===== config.mk =====
export PLATFORM = ihp-sg13g2
export DESIGN_NAME = xgriscv_fetch_queue
export DESIGN_NICKNAME = d
export VERILOG_FILES = /design/src/rtl/xgriscv_fetch_queue.sv
export SDC_FILE = /design/constraint.sdc
export NUM_CORES = 1
export LEC_CHECK = 0
export ABC_AREA = 1
export BUFFER_PORTS_ARGS = -buffer_cell sg13g2_buf_2
export CORE_MARGIN = 30
export CORE_UTILIZATION = 45
export DETAILED_ROUTE_END_ITERATION = 16
export GPL_TIMING_DRIVEN = 0
export PLACE_DENSITY = 0.76
export SLEW_MARGIN = 20
export SYNTH_ARGS = -nofsm -noshare
export SYNTH_HDL_FRONTEND = slang
export SYNTH_SLANG_ARGS = --single-unit

===== constraint.sdc =====
create_clock -name clk -period 3.6 [get_ports clk]
set_clock_uncertainty 0.1 [all_clocks]
set_input_delay 0.72 -clock clk [delete_from_list [all_inputs] [get_ports clk]]
set_output_delay 0.72 -clock clk [all_outputs]
set_load 0.03 [all_outputs]

===== src/rtl/xgriscv_fetch_queue.sv =====
// -----------------------------------------------------------------------------
// xgriscv_fetch_queue
//
// Instruction fetch front-end that sits between instruction memory and the
// IF/ID pipeline registers. It owns the fetch PC and issues sequential
// word-aligned requests to a variable-latency imem. Returned instructions are
// buffered, together with their PCs, in a DEPTH-entry FIFO. The FIFO head is
// presented to the pipeline as instrF / pcF / pcplus4F.
//
// When EX redirects fetch (a taken branch or jump), the FIFO is flushed. Every
// request still outstanding at that moment is re-labelled stale, and its
// response is later discarded on arrival.
//
// Ports
//   clk, reset                 rising-edge clock, synchronous active-high reset
//   imem_req_valid/ready/addr  request channel (address = fetch PC)
//   imem_rsp_valid/data        in-order response channel
//   redirect, redirect_pc      taken branch/jump from EX (target bits [1:0] ignored)
//   deq_ready                  pipeline consumes the head this cycle
//   instr_valid, instrF,       FIFO head; a NOP / 0 / 0 is presented
//   pcF, pcplus4F              while the FIFO is empty
// -----------------------------------------------------------------------------
module xgriscv_fetch_queue #(
  parameter int unsigned           ADDR_SIZE  = 32,
  parameter int unsigned           INSTR_SIZE = 32,
  parameter int unsigned           DEPTH      = 4,
  parameter logic [ADDR_SIZE-1:0]  RESET_PC   = '0
) (
  input  logic                  clk,
  input  logic                  reset,
  output logic                  imem_req_valid,
  input  logic                  imem_req_ready,
  output logic [ADDR_SIZE-1:0]  imem_req_addr,
  input  logic                  imem_rsp_valid,
  input  logic [INSTR_SIZE-1:0] imem_rsp_data,
  input  logic                  redirect,
  input  logic [ADDR_SIZE-1:0]  redirect_pc,
  input  logic                  deq_ready,
  output logic                  instr_valid,
  output logic [INSTR_SIZE-1:0] instrF,
  output logic [ADDR_SIZE-1:0]  pcF,
  output logic [ADDR_SIZE-1:0]  pcplus4F
);

  localparam int unsigned           PTR_W   = $clog2(DEPTH);
  localparam int unsigned           CNT_W   = PTR_W + 1;
  localparam logic [CNT_W:0]        DEPTH_W = (CNT_W + 1)'(DEPTH);
  localparam logic [INSTR_SIZE-1:0] NOP     = INSTR_SIZE'(32'h0000_0013);

  logic [ADDR_SIZE-1:0] fetch_pc_q, fetch_pc_d;
  logic [CNT_W-1:0]     count_q, count_d;
  logic [CNT_W-1:0]     inflight_q, inflight_d;
  logic [CNT_W-1:0]     drop_cnt_q, drop_cnt_d;
  logic [PTR_W-1:0]     head_q, head_d;
  logic [PTR_W-1:0]     tail_q, tail_d;

  logic [INSTR_SIZE-1:0] fifo_instr_q [DEPTH];
  logic [ADDR_SIZE-1:0]  fifo_pc_q    [DEPTH];

  logic [CNT_W:0]       occ_sum;
  logic [CNT_W:0]       out_sum;
  logic                 rsp_live;
  logic                 rsp_drop;
  logic                 push;
  logic                 pop;
  logic                 req_fire;
  logic [ADDR_SIZE-1:0] rsp_pc;

  // Live requests were issued back to back, ending just before fetch_pc. The
  // oldest live request therefore sits inflight words behind fetch_pc. Stale
  // requests are always older than live ones, so a response that arrives
  // while drop_cnt is zero belongs to this address.
  assign rsp_pc = fetch_pc_q - (ADDR_SIZE'(inflight_q) << 2);

  always_comb begin
    // NOTE: every signal assigned here gets a default first, so no latch can be inferred.
    occ_sum  = {1'b0, count_q} + {1'b0, inflight_q};
    out_sum  = {1'b0, inflight_q} + {1'b0, drop_cnt_q};

    // Credits: the FIFO must have room for every live request, and the
    // response tracker must have room for stale plus live requests.
    imem_req_valid = !reset && !redirect && (occ_sum < DEPTH_W) && (out_sum < DEPTH_W);
    imem_req_addr  = fetch_pc_q;
    req_fire       = imem_req_valid && imem_req_ready;

    // A response with nothing outstanding is a protocol error. It is ignored.
    rsp_drop = imem_rsp_valid && (drop_cnt_q != '0);
    rsp_live = imem_rsp_valid && (drop_cnt_q == '0) && (inflight_q != '0);

    instr_valid = !reset && (count_q != '0);
    push        = rsp_live && !redirect;
    pop         = deq_ready && instr_valid && !redirect;

    fetch_pc_d = fetch_pc_q;
    count_d    = count_q;
    inflight_d = inflight_q;
    drop_cnt_d = drop_cnt_q;
    head_d     = head_q;
    tail_d     = tail_q;

    if (redirect) begin
      // Every request still outstanding turns stale. A response arriving in
      // this same cycle is already consumed, so it is not counted.
      count_d    = '0;
      head_d     = '0;
      tail_d     = '0;
      inflight_d = '0;
      drop_cnt_d = drop_cnt_q + inflight_q - CNT_W'(rsp_live || rsp_drop);
      fetch_pc_d = redirect_pc & ~ADDR_SIZE'(3);
    end else begin
      if (req_fire) begin
        fetch_pc_d = fetch_pc_q + ADDR_SIZE'(4);
      end
      inflight_d = inflight_q + CNT_W'(req_fire) - CNT_W'(rsp_live);
      drop_cnt_d = drop_cnt_q - CNT_W'(rsp_drop);
      count_d    = count_q + CNT_W'(push) - CNT_W'(pop);
      head_d     = head_q + PTR_W'(pop);
      tail_d     = tail_q + PTR_W'(push);
    end
  end

  // NOTE: sequential state uses non-blocking assignments only, so every flop samples pre-edge values.
  always_ff @(posedge clk) begin
    if (reset) begin
      fetch_pc_q <= RESET_PC;
      count_q    <= '0;
      inflight_q <= '0;
      drop_cnt_q <= '0;
      head_q     <= '0;
      tail_q     <= '0;
    end else begin
      fetch_pc_q <= fetch_pc_d;
      count_q    <= count_d;
      inflight_q <= inflight_d;
      drop_cnt_q <= drop_cnt_d;
      head_q     <= head_d;
      tail_q     <= tail_d;
    end
  end

  // NOTE: FIFO storage has no reset; count_q decides which entries are meaningful.
  always_ff @(posedge clk) begin
    if (push && !reset) begin
      fifo_instr_q[tail_q] <= imem_rsp_data;
      fifo_pc_q[tail_q]    <= rsp_pc;
    end
  end

  // The head outputs are driven only from registers, with no path from the imem inputs.
  always_comb begin
    instrF   = NOP;
    pcF      = '0;
    pcplus4F = '0;
    if (instr_valid) begin
      instrF   = fifo_instr_q[head_q];
      pcF      = fifo_pc_q[head_q];
      pcplus4F = fifo_pc_q[head_q] + ADDR_SIZE'(4);
    end
  end

endmodule


==> results of run 1 <==
-- worst max-delay path, stage by stage, from the launching register on --
cell	delay [ns]
dfrbpq_2	0.20
inv_4	0.04
buf_16	0.07
nand2_2	0.04
nand3_1	0.07
buf_1	0.10
nand2_2	0.08
nor2_2	0.08
nand2_2	0.06
nor2_2	0.06
nand4_1	0.16
nor3_2	0.12
buf_8	0.11
nand4_1	0.09
buf_2	0.11
nor3_2	0.09
nand4_1	0.13
buf_4	0.13
nor3_2	0.11
nand4_1	0.21
nor3_2	0.18
nand3_1	0.16
nor2_2	0.11
nand2_1	0.08
nand2_2	0.06
buf_8	0.08
-- kinds of logic (layout without fill, tap and decap cells) --
kind of cell | after synthesis | in the layout | share of synthesized area [%]
AND/OR/NAND/NOR | 596 | 596 | 16.97
AO/OA/AOI/OAI | 575 | 575 | 19.39
buffers and inverters | 377 | 825 | 8.499
flip-flops | 291 | 291 | 51.29
XOR/XNOR | 34 | 34 | 1.776
multiplexers | 31 | 31 | 2.024
other | 2 | 297 | 0.05222
-- power breakdown --
group	switching (mW)	internal, mW
Clock	0.986	1.83
Sequential	0.0567	4.61
Combinational	0.440	0.253
-- what timing repair did --
item	4_1_cts	5_1_grt
pin swaps	35	28
cloned	0	0
resized for setup	90	58
setup buffers	123	34
setup endpoints to repair	58	45
-- area by class of cell --
cell class	instances	share of cell area (%)
multi-input cells	1236	31.47
inverters	243	3.758
flip-flops and latches	291	39.59
repair buffers	398	10.40
tie cells	297	5.985
clock buffers	50	5.753
plain buffers	134	3.048
-- routing by layer --
metal	vias to the layer above	GRT usage, %
Metal4	11	1.050
Metal3	616	15.83
Metal1	7641	-
Metal2	6976	24.67
Metal5	-	0
-- flip-flops by register name (all words and copies together) (netlist names) --
register and cells:
head_q 2, drop_cnt_q 3, tail_q 2, fifo_pc_q 120, imem_req_addr 30, fifo_instr_q 128, count_q 3, inflight_q 3
-- worst paths after layout --
kind / from / endpoint / slack (ns) / cells past startpoint
worst max-delay path: head_q[0] / pcplus4F[31] / -0.29 / 25
worst min-delay path: fifo_instr_q[2][21] / fifo_instr_q[2][21] / 0.19 / 2
worst min register to register: fifo_instr_q[2][21] / fifo_instr_q[2][21] / 0.19 / 2
worst max register to register: imem_req_addr[3] / imem_req_addr[31] / 0.52 / 16
-- cell usage in the layout, fill, tap and decap left out, drive strengths merged, types with 3 or more instances in the layout --
cell type	count
and2	3
xor2	6
a221oi	3
nor2b	11
nand4	12
o21ai	251
a22oi	29
nor4	4
nand3	39
nor3	40
buf	582
dfrbpq	291
tielo	6
xnor2	28
a21oi	266
tiehi	291
nand2	274
nand2b	16
a21o	26
nor2	191
mux2	31
inv	243
nand3b	3
-- through the flow --
step / cells / setup TNS (ns)
2_1_floorplan: 2201 / 0
3_3_place_gp: 2390 / -2.881
3_5_place_dp: 2500 / -9.038
4_1_cts: 2654 / -1.708
5_1_grt: 2649 / -4.602
6_report: 2649 / -1.959
==> results by group, run 1 <==
Clocking
  • Worst skew pair latency: 0.31 ns
  • Clock Path Buffers: 3
  • Worst-path clk slew: 0.03 ns
  • Root Driver: buf_8
  • H-tree Lvls: 3
  • Hold buffers post-CTS: 0
  • TritonCTS buffer count: 46
  • Clock sink count: 291
  • CTS tree: done

Outcome
  • Violated checks: negative setup slack
  • Status: finished, violations left

STA
  • Final worst-path cycle share: 108.1%
  • Final Max Slew Viols: 0
  • Slew at the pin closest to its max-slew limit: 0.4300 ns
  • RSZ-0062 raised after global routing: yes
  • Final hold vios: 0
  • Max Clk Rate: 257.0 MHz
  • Slew headroom: 82.85%
  • WHS: 0.1884 ns
  • Fin crit period: 3.892 ns
  • Setup slack after layout: -0.2917 ns
  • Max-fanout violation count: 0
  • Final setup vio count: 10

Synthesis
  • Main synth FF type: dfrbpq_1
  • Ys Warns: 1
  • #FFs+latches synth: 291
  • Main area contributors after synthesis: dfrbpq_1 (51%), a21oi_1 (8.6%), o21ai_1 (8.2%)
  • Largest area contributor in the netlist: dfrbpq_1
  • Cell with the most instances after synthesis: dfrbpq_1
  • Mean post-synth cell area: 14.58 um2
  • Area share of the largest cell type after synthesis: 51.29%
  • Post-synth top cells: dfrbpq_1 (291), nand2_1 (270), a21oi_1 (264)
  • Sequential-to-total area share from yosys stat: 51.29%
  • Area of the mapped netlist: 27800 um2
  • Gate Count Post-Synth: 1906
  • Synth unique cells: 35

Placed design
  • Gp weighted congestion: 0.5576
  • PortBufs: 189
  • DP Worst Slack: -0.8010 ns
  • Area of placed instances: 32450 um2
  • Post-DP HPWL: 58.70 mm

Global routing
  • First-pass GRT wire length: 111.2 mm
  • Largest net degree at the start of global routing: 11
  • Vias in the first global route: 15231
  • Total track usage: 10.14%
  • Remaining Overflow, GRT: 0
  • Antenna violations before repair: 1

Finish
  • Layout Utilization: 59.07%
  • Layout area overhead: 29.57%
  • Fillers: 3258
  • FF+latch area: 14260 um2
  • Layout Nets: 2717
  • ANT cells: 0
  • Design area: 36020 um2
  • Share of cells above drive strength 1: 13.93%
  • Area of the multi-input gates: 11330 um2

Floorplan
  • Die area: 95190 um2
  • Num rows: 65
  • Die width: 308.5 um
  • Tapcells: 0
  • I/O Pins: 200
  • Initial Utilization: 45.59%
  • Die Y: 308.5 um
  • Core area: 60970 um2

Route
  • Total routed wirelength: 75.05 mm
  • DR WL/cell: 28.33 um
  • ANT nets after route: 0
  • Via Count: 15244
  • Max Used Layer: Metal5
  • Routed wl Metal4: 5.283 mm
  • Initial DRC count: 1171
  • DR vias/cell: 5.755
  • Metal3 wire len: 32.44 mm
  • 1st-pass router iterations: 5
  • WL Metal2: 37.28 mm
  • Post-route DRC: 0

Critical path
  • Worst-path fanout max: 5
  • CP Capture Type: output pin
  • Crit Path Class: flip-flop to output pin
  • Arr. time, crit path: 3.07 ns
  • Critical Path RT: 2.78 ns
  • Startpoint Class: flip-flop

Power
  • PwrDens: 227.0 nW/um2
  • Total Power: 8.175 mW
  • Peak supply drop: 0.008228 V
  • Leakage power: 1771 nW

Hold path
  • Min-Delay Path Class: flip-flop to flip-flop

Job
  • Max cap viols: 0
Note: power is estimated with default switching activity, not from simulation.
==> run 2: changes to the inputs <==
--- a/config.mk
+++ b/config.mk
@@ -7,7 +7,6 @@
 export LEC_CHECK = 0
 export ABC_AREA = 1
 export BUFFER_PORTS_ARGS = -buffer_cell sg13g2_buf_2
-export CORE_MARGIN = 30
 export CORE_UTILIZATION = 45
 export DETAILED_ROUTE_END_ITERATION = 16
 export GPL_TIMING_DRIVEN = 0
==> results by group, run 2 (synthesis results as in run 1) <==
Outcome
  • Status: finished, violations left (unchanged)
  • Violated checks: negative setup slack (unchanged)

Floorplan
  • Die area: 80390 um2 (was 95190 um2)
  • Core area: 60970 um2 (unchanged)
  • Die Y: 283.5 um (was 308.5 um)
  • I/O Pins: 200 (unchanged)
  • Num rows: 65 (unchanged)
  • Tapcells: 0 (unchanged)
  • Initial Utilization: 45.59% (unchanged)
  • Die width: 283.5 um (was 308.5 um)

Finish
  • Share of cells above drive strength 1: 14.00% (was 13.93%)
  • Layout Utilization: 59.28% (was 59.07%)
  • Non-Filler Instances: 2658 (was 2649)
  • ANT cells: 0 (unchanged)
  • Max reg flops: 128 (unchanged)
  • Most frequent cells in the layout: buf_1 (295), tiehi (291), dfrbpq_1 (289) (was tiehi (291), dfrbpq_1 (289), buf_1 (285))
  • Largest Register: fifo_instr_q (unchanged)
  • Most common cell after layout, fill and taps aside: buf_1 (was tiehi)
  • Design area: 36140 um2 (was 36020 um2)
  • Layout area overhead: 30.03% (was 29.57%)
  • Layout Nets: 2726 (was 2717)

Placed design
  • Post-DP HPWL: 55.78 mm (was 58.70 mm)
  • Gp weighted congestion: 0.5515 (was 0.5576)
  • PortBufs: 189 (unchanged)
  • Placed cell count: 2501 (was 2500)
  • Area of placed instances: 32460 um2 (was 32450 um2)
  • DP Worst Slack: -0.8162 ns (was -0.8010 ns)

Route
  • Initial DRC count: 989 (was 1171)
  • ANT nets after route: 0 (unchanged)
  • DR vias/cell: 5.701 (was 5.755)
  • DR WL/cell: 27.11 um (was 28.33 um)
  • Post-route DRC: 0 (unchanged)
  • 1st-pass router iterations: 5 (unchanged)
  • Via Count: 15153 (was 15244)
  • Total routed wirelength: 72.06 mm (was 75.05 mm)

Global routing
  • Remaining Overflow, GRT: 0 (unchanged)
  • Vias in the first global route: 15111 (was 15231)
  • Largest net degree at the start of global routing: 9 (was 11)
  • Antenna violations before repair: 0 (was 1)
  • First-pass GRT wire length: 106.8 mm (was 111.2 mm)
  • Total track usage: 11.33% (was 10.14%)

STA
  • Setup slack after layout: -0.2709 ns (was -0.2917 ns)
  • Final setup vio count: 10 (unchanged)
  • Max-fanout violation count: 0 (unchanged)
  • Fin crit period: 3.871 ns (was 3.892 ns)
  • Sum of negative setup slack: -2.161 ns (was -1.959 ns)
  • Slew headroom: 84.03% (was 82.85%)
  • Max Clk Rate: 258.3 MHz (was 257.0 MHz)
  • Slew at the pin closest to its max-slew limit: 0.4005 ns (was 0.4300 ns)
  • Final worst-path cycle share: 107.5% (was 108.1%)
  • RSZ-0062 raised after global routing: yes (unchanged)
  • Final hold vios: 0 (unchanged)
  • WHS: 0.1853 ns (was 0.1884 ns)
  • Final Max Slew Viols: 0 (unchanged)

Critical path
  • R2r endpoint: fifo_pc_q[1][29] (was imem_req_addr[31])
  • Worst Setup SP: head_q[0] (unchanged)
  • Worst-path fanout max: 8 (was 5)
  • Worst Setup EP: pcplus4F[31] (unchanged)
  • Startpoint Class: flip-flop (unchanged)
  • Crit Path Class: flip-flop to output pin (unchanged)
  • R2R setup slack: 0.46 ns (was 0.52 ns)
  • Arr. time, crit path: 3.05 ns (was 3.07 ns)
  • FF-to-FF path depth: 24 (was 16)
  • CP Capture Type: output pin (unchanged)
  • Critical Path RT: 2.78 ns (about the same)
  • R2R Path Start: imem_req_addr[2] (was imem_req_addr[3])

Hold path
  • Worst hold start: fifo_instr_q[2][2] (was fifo_instr_q[2][21])
  • Min-Delay Path Class: flip-flop to flip-flop (unchanged)

Clocking
  • H-tree Lvls: 3 (unchanged)
  • Root Driver: buf_8 (unchanged)
  • CTS tree: done (unchanged)
  • Worst skew pair latency: 0.31 ns (about the same)
  • Clock Path Buffers: 3 (unchanged)
  • Worst-path clk slew: 0.03 ns (about the same)
  • TritonCTS buffer count: 46 (unchanged)
  • Clock sink count: 291 (unchanged)

Job
  • Max cap viols: 0 (unchanged)

Power
  • PwrDens: 227.3 nW/um2 (was 227.0 nW/um2)
  • Total Power: 8.214 mW (was 8.175 mW)
  • Leakage power: 1764 nW (was 1771 nW)
  • Peak supply drop: 0.006516 V (was 0.008228 V)
==> run 2: area by class of cell <==
type | instances | area [um2]
Sequential cell | 291 | 14260
Tie cell | 297 | 2156
Buffer | 134 | 1136
Clock buffer | 50 | 2072
Timing Repair Buffer | 407 | 3799
Multi-Input combinational cell | 1236 | 11360
Fill cell | 3255 | 24830
Inverter | 243 | 1359
==> run 2: power by group <==
part / internal (mW) / switching (mW)
registers: 4.61 / 0.0584
clock network: 1.83 / 0.981
logic: 0.279 / 0.456
==> run 2: per-layer routing <==
metal   GRT usage (%)  wire length, um
Metal4         0.8065             4573
Metal2          28.73            37470
Metal5              0                2
Metal3          17.06            30020
==> run 2: worst max-delay path, stage by stage (launching register included) <==
cell and delay, ns:
dfrbpq_2 0.20, buf_8 0.09, buf_16 0.08, buf_16 0.07
buf_16 0.07, o21ai_1 0.13, nand2_2 0.09, inv_2 0.06
nand4_1 0.12, buf_2 0.11, nor3_2 0.09, buf_8 0.10
nand4_1 0.08, buf_2 0.11, nor3_2 0.09, nand4_1 0.12
buf_4 0.12, nor3_2 0.10, nand4_1 0.15, buf_2 0.13
nor3_2 0.10, buf_2 0.12, nand3_1 0.09, nor2_2 0.10
nand2_2 0.06, nand2_2 0.04, buf_8 0.08
==> run 2: timing repair <==
item	4_1_cts	5_1_grt
setup buffers	108	39
pin swaps	33	29
endpoints found under the setup margin	62	58
hold buffers	0	0
gates resized for setup	86	63
endpoints found under the hold margin	0	0
==> run 2: worst min path at each step <==
stage / endpoint / slack [ns] / cells past startpoint
finish: fifo_instr_q[2][2] / 0.19 / 2
global route: fifo_pc_q[0][30] / 0.21 / 2
CTS: fifo_instr_q[2][28] / 0.19 / 2
detailed placement: fifo_instr_q[2][28] / 0.18 / 2
global placement: fifo_instr_q[2][23] / 0.18 / 2
floorplan: fifo_instr_q[2][10] / 0.17 / 2
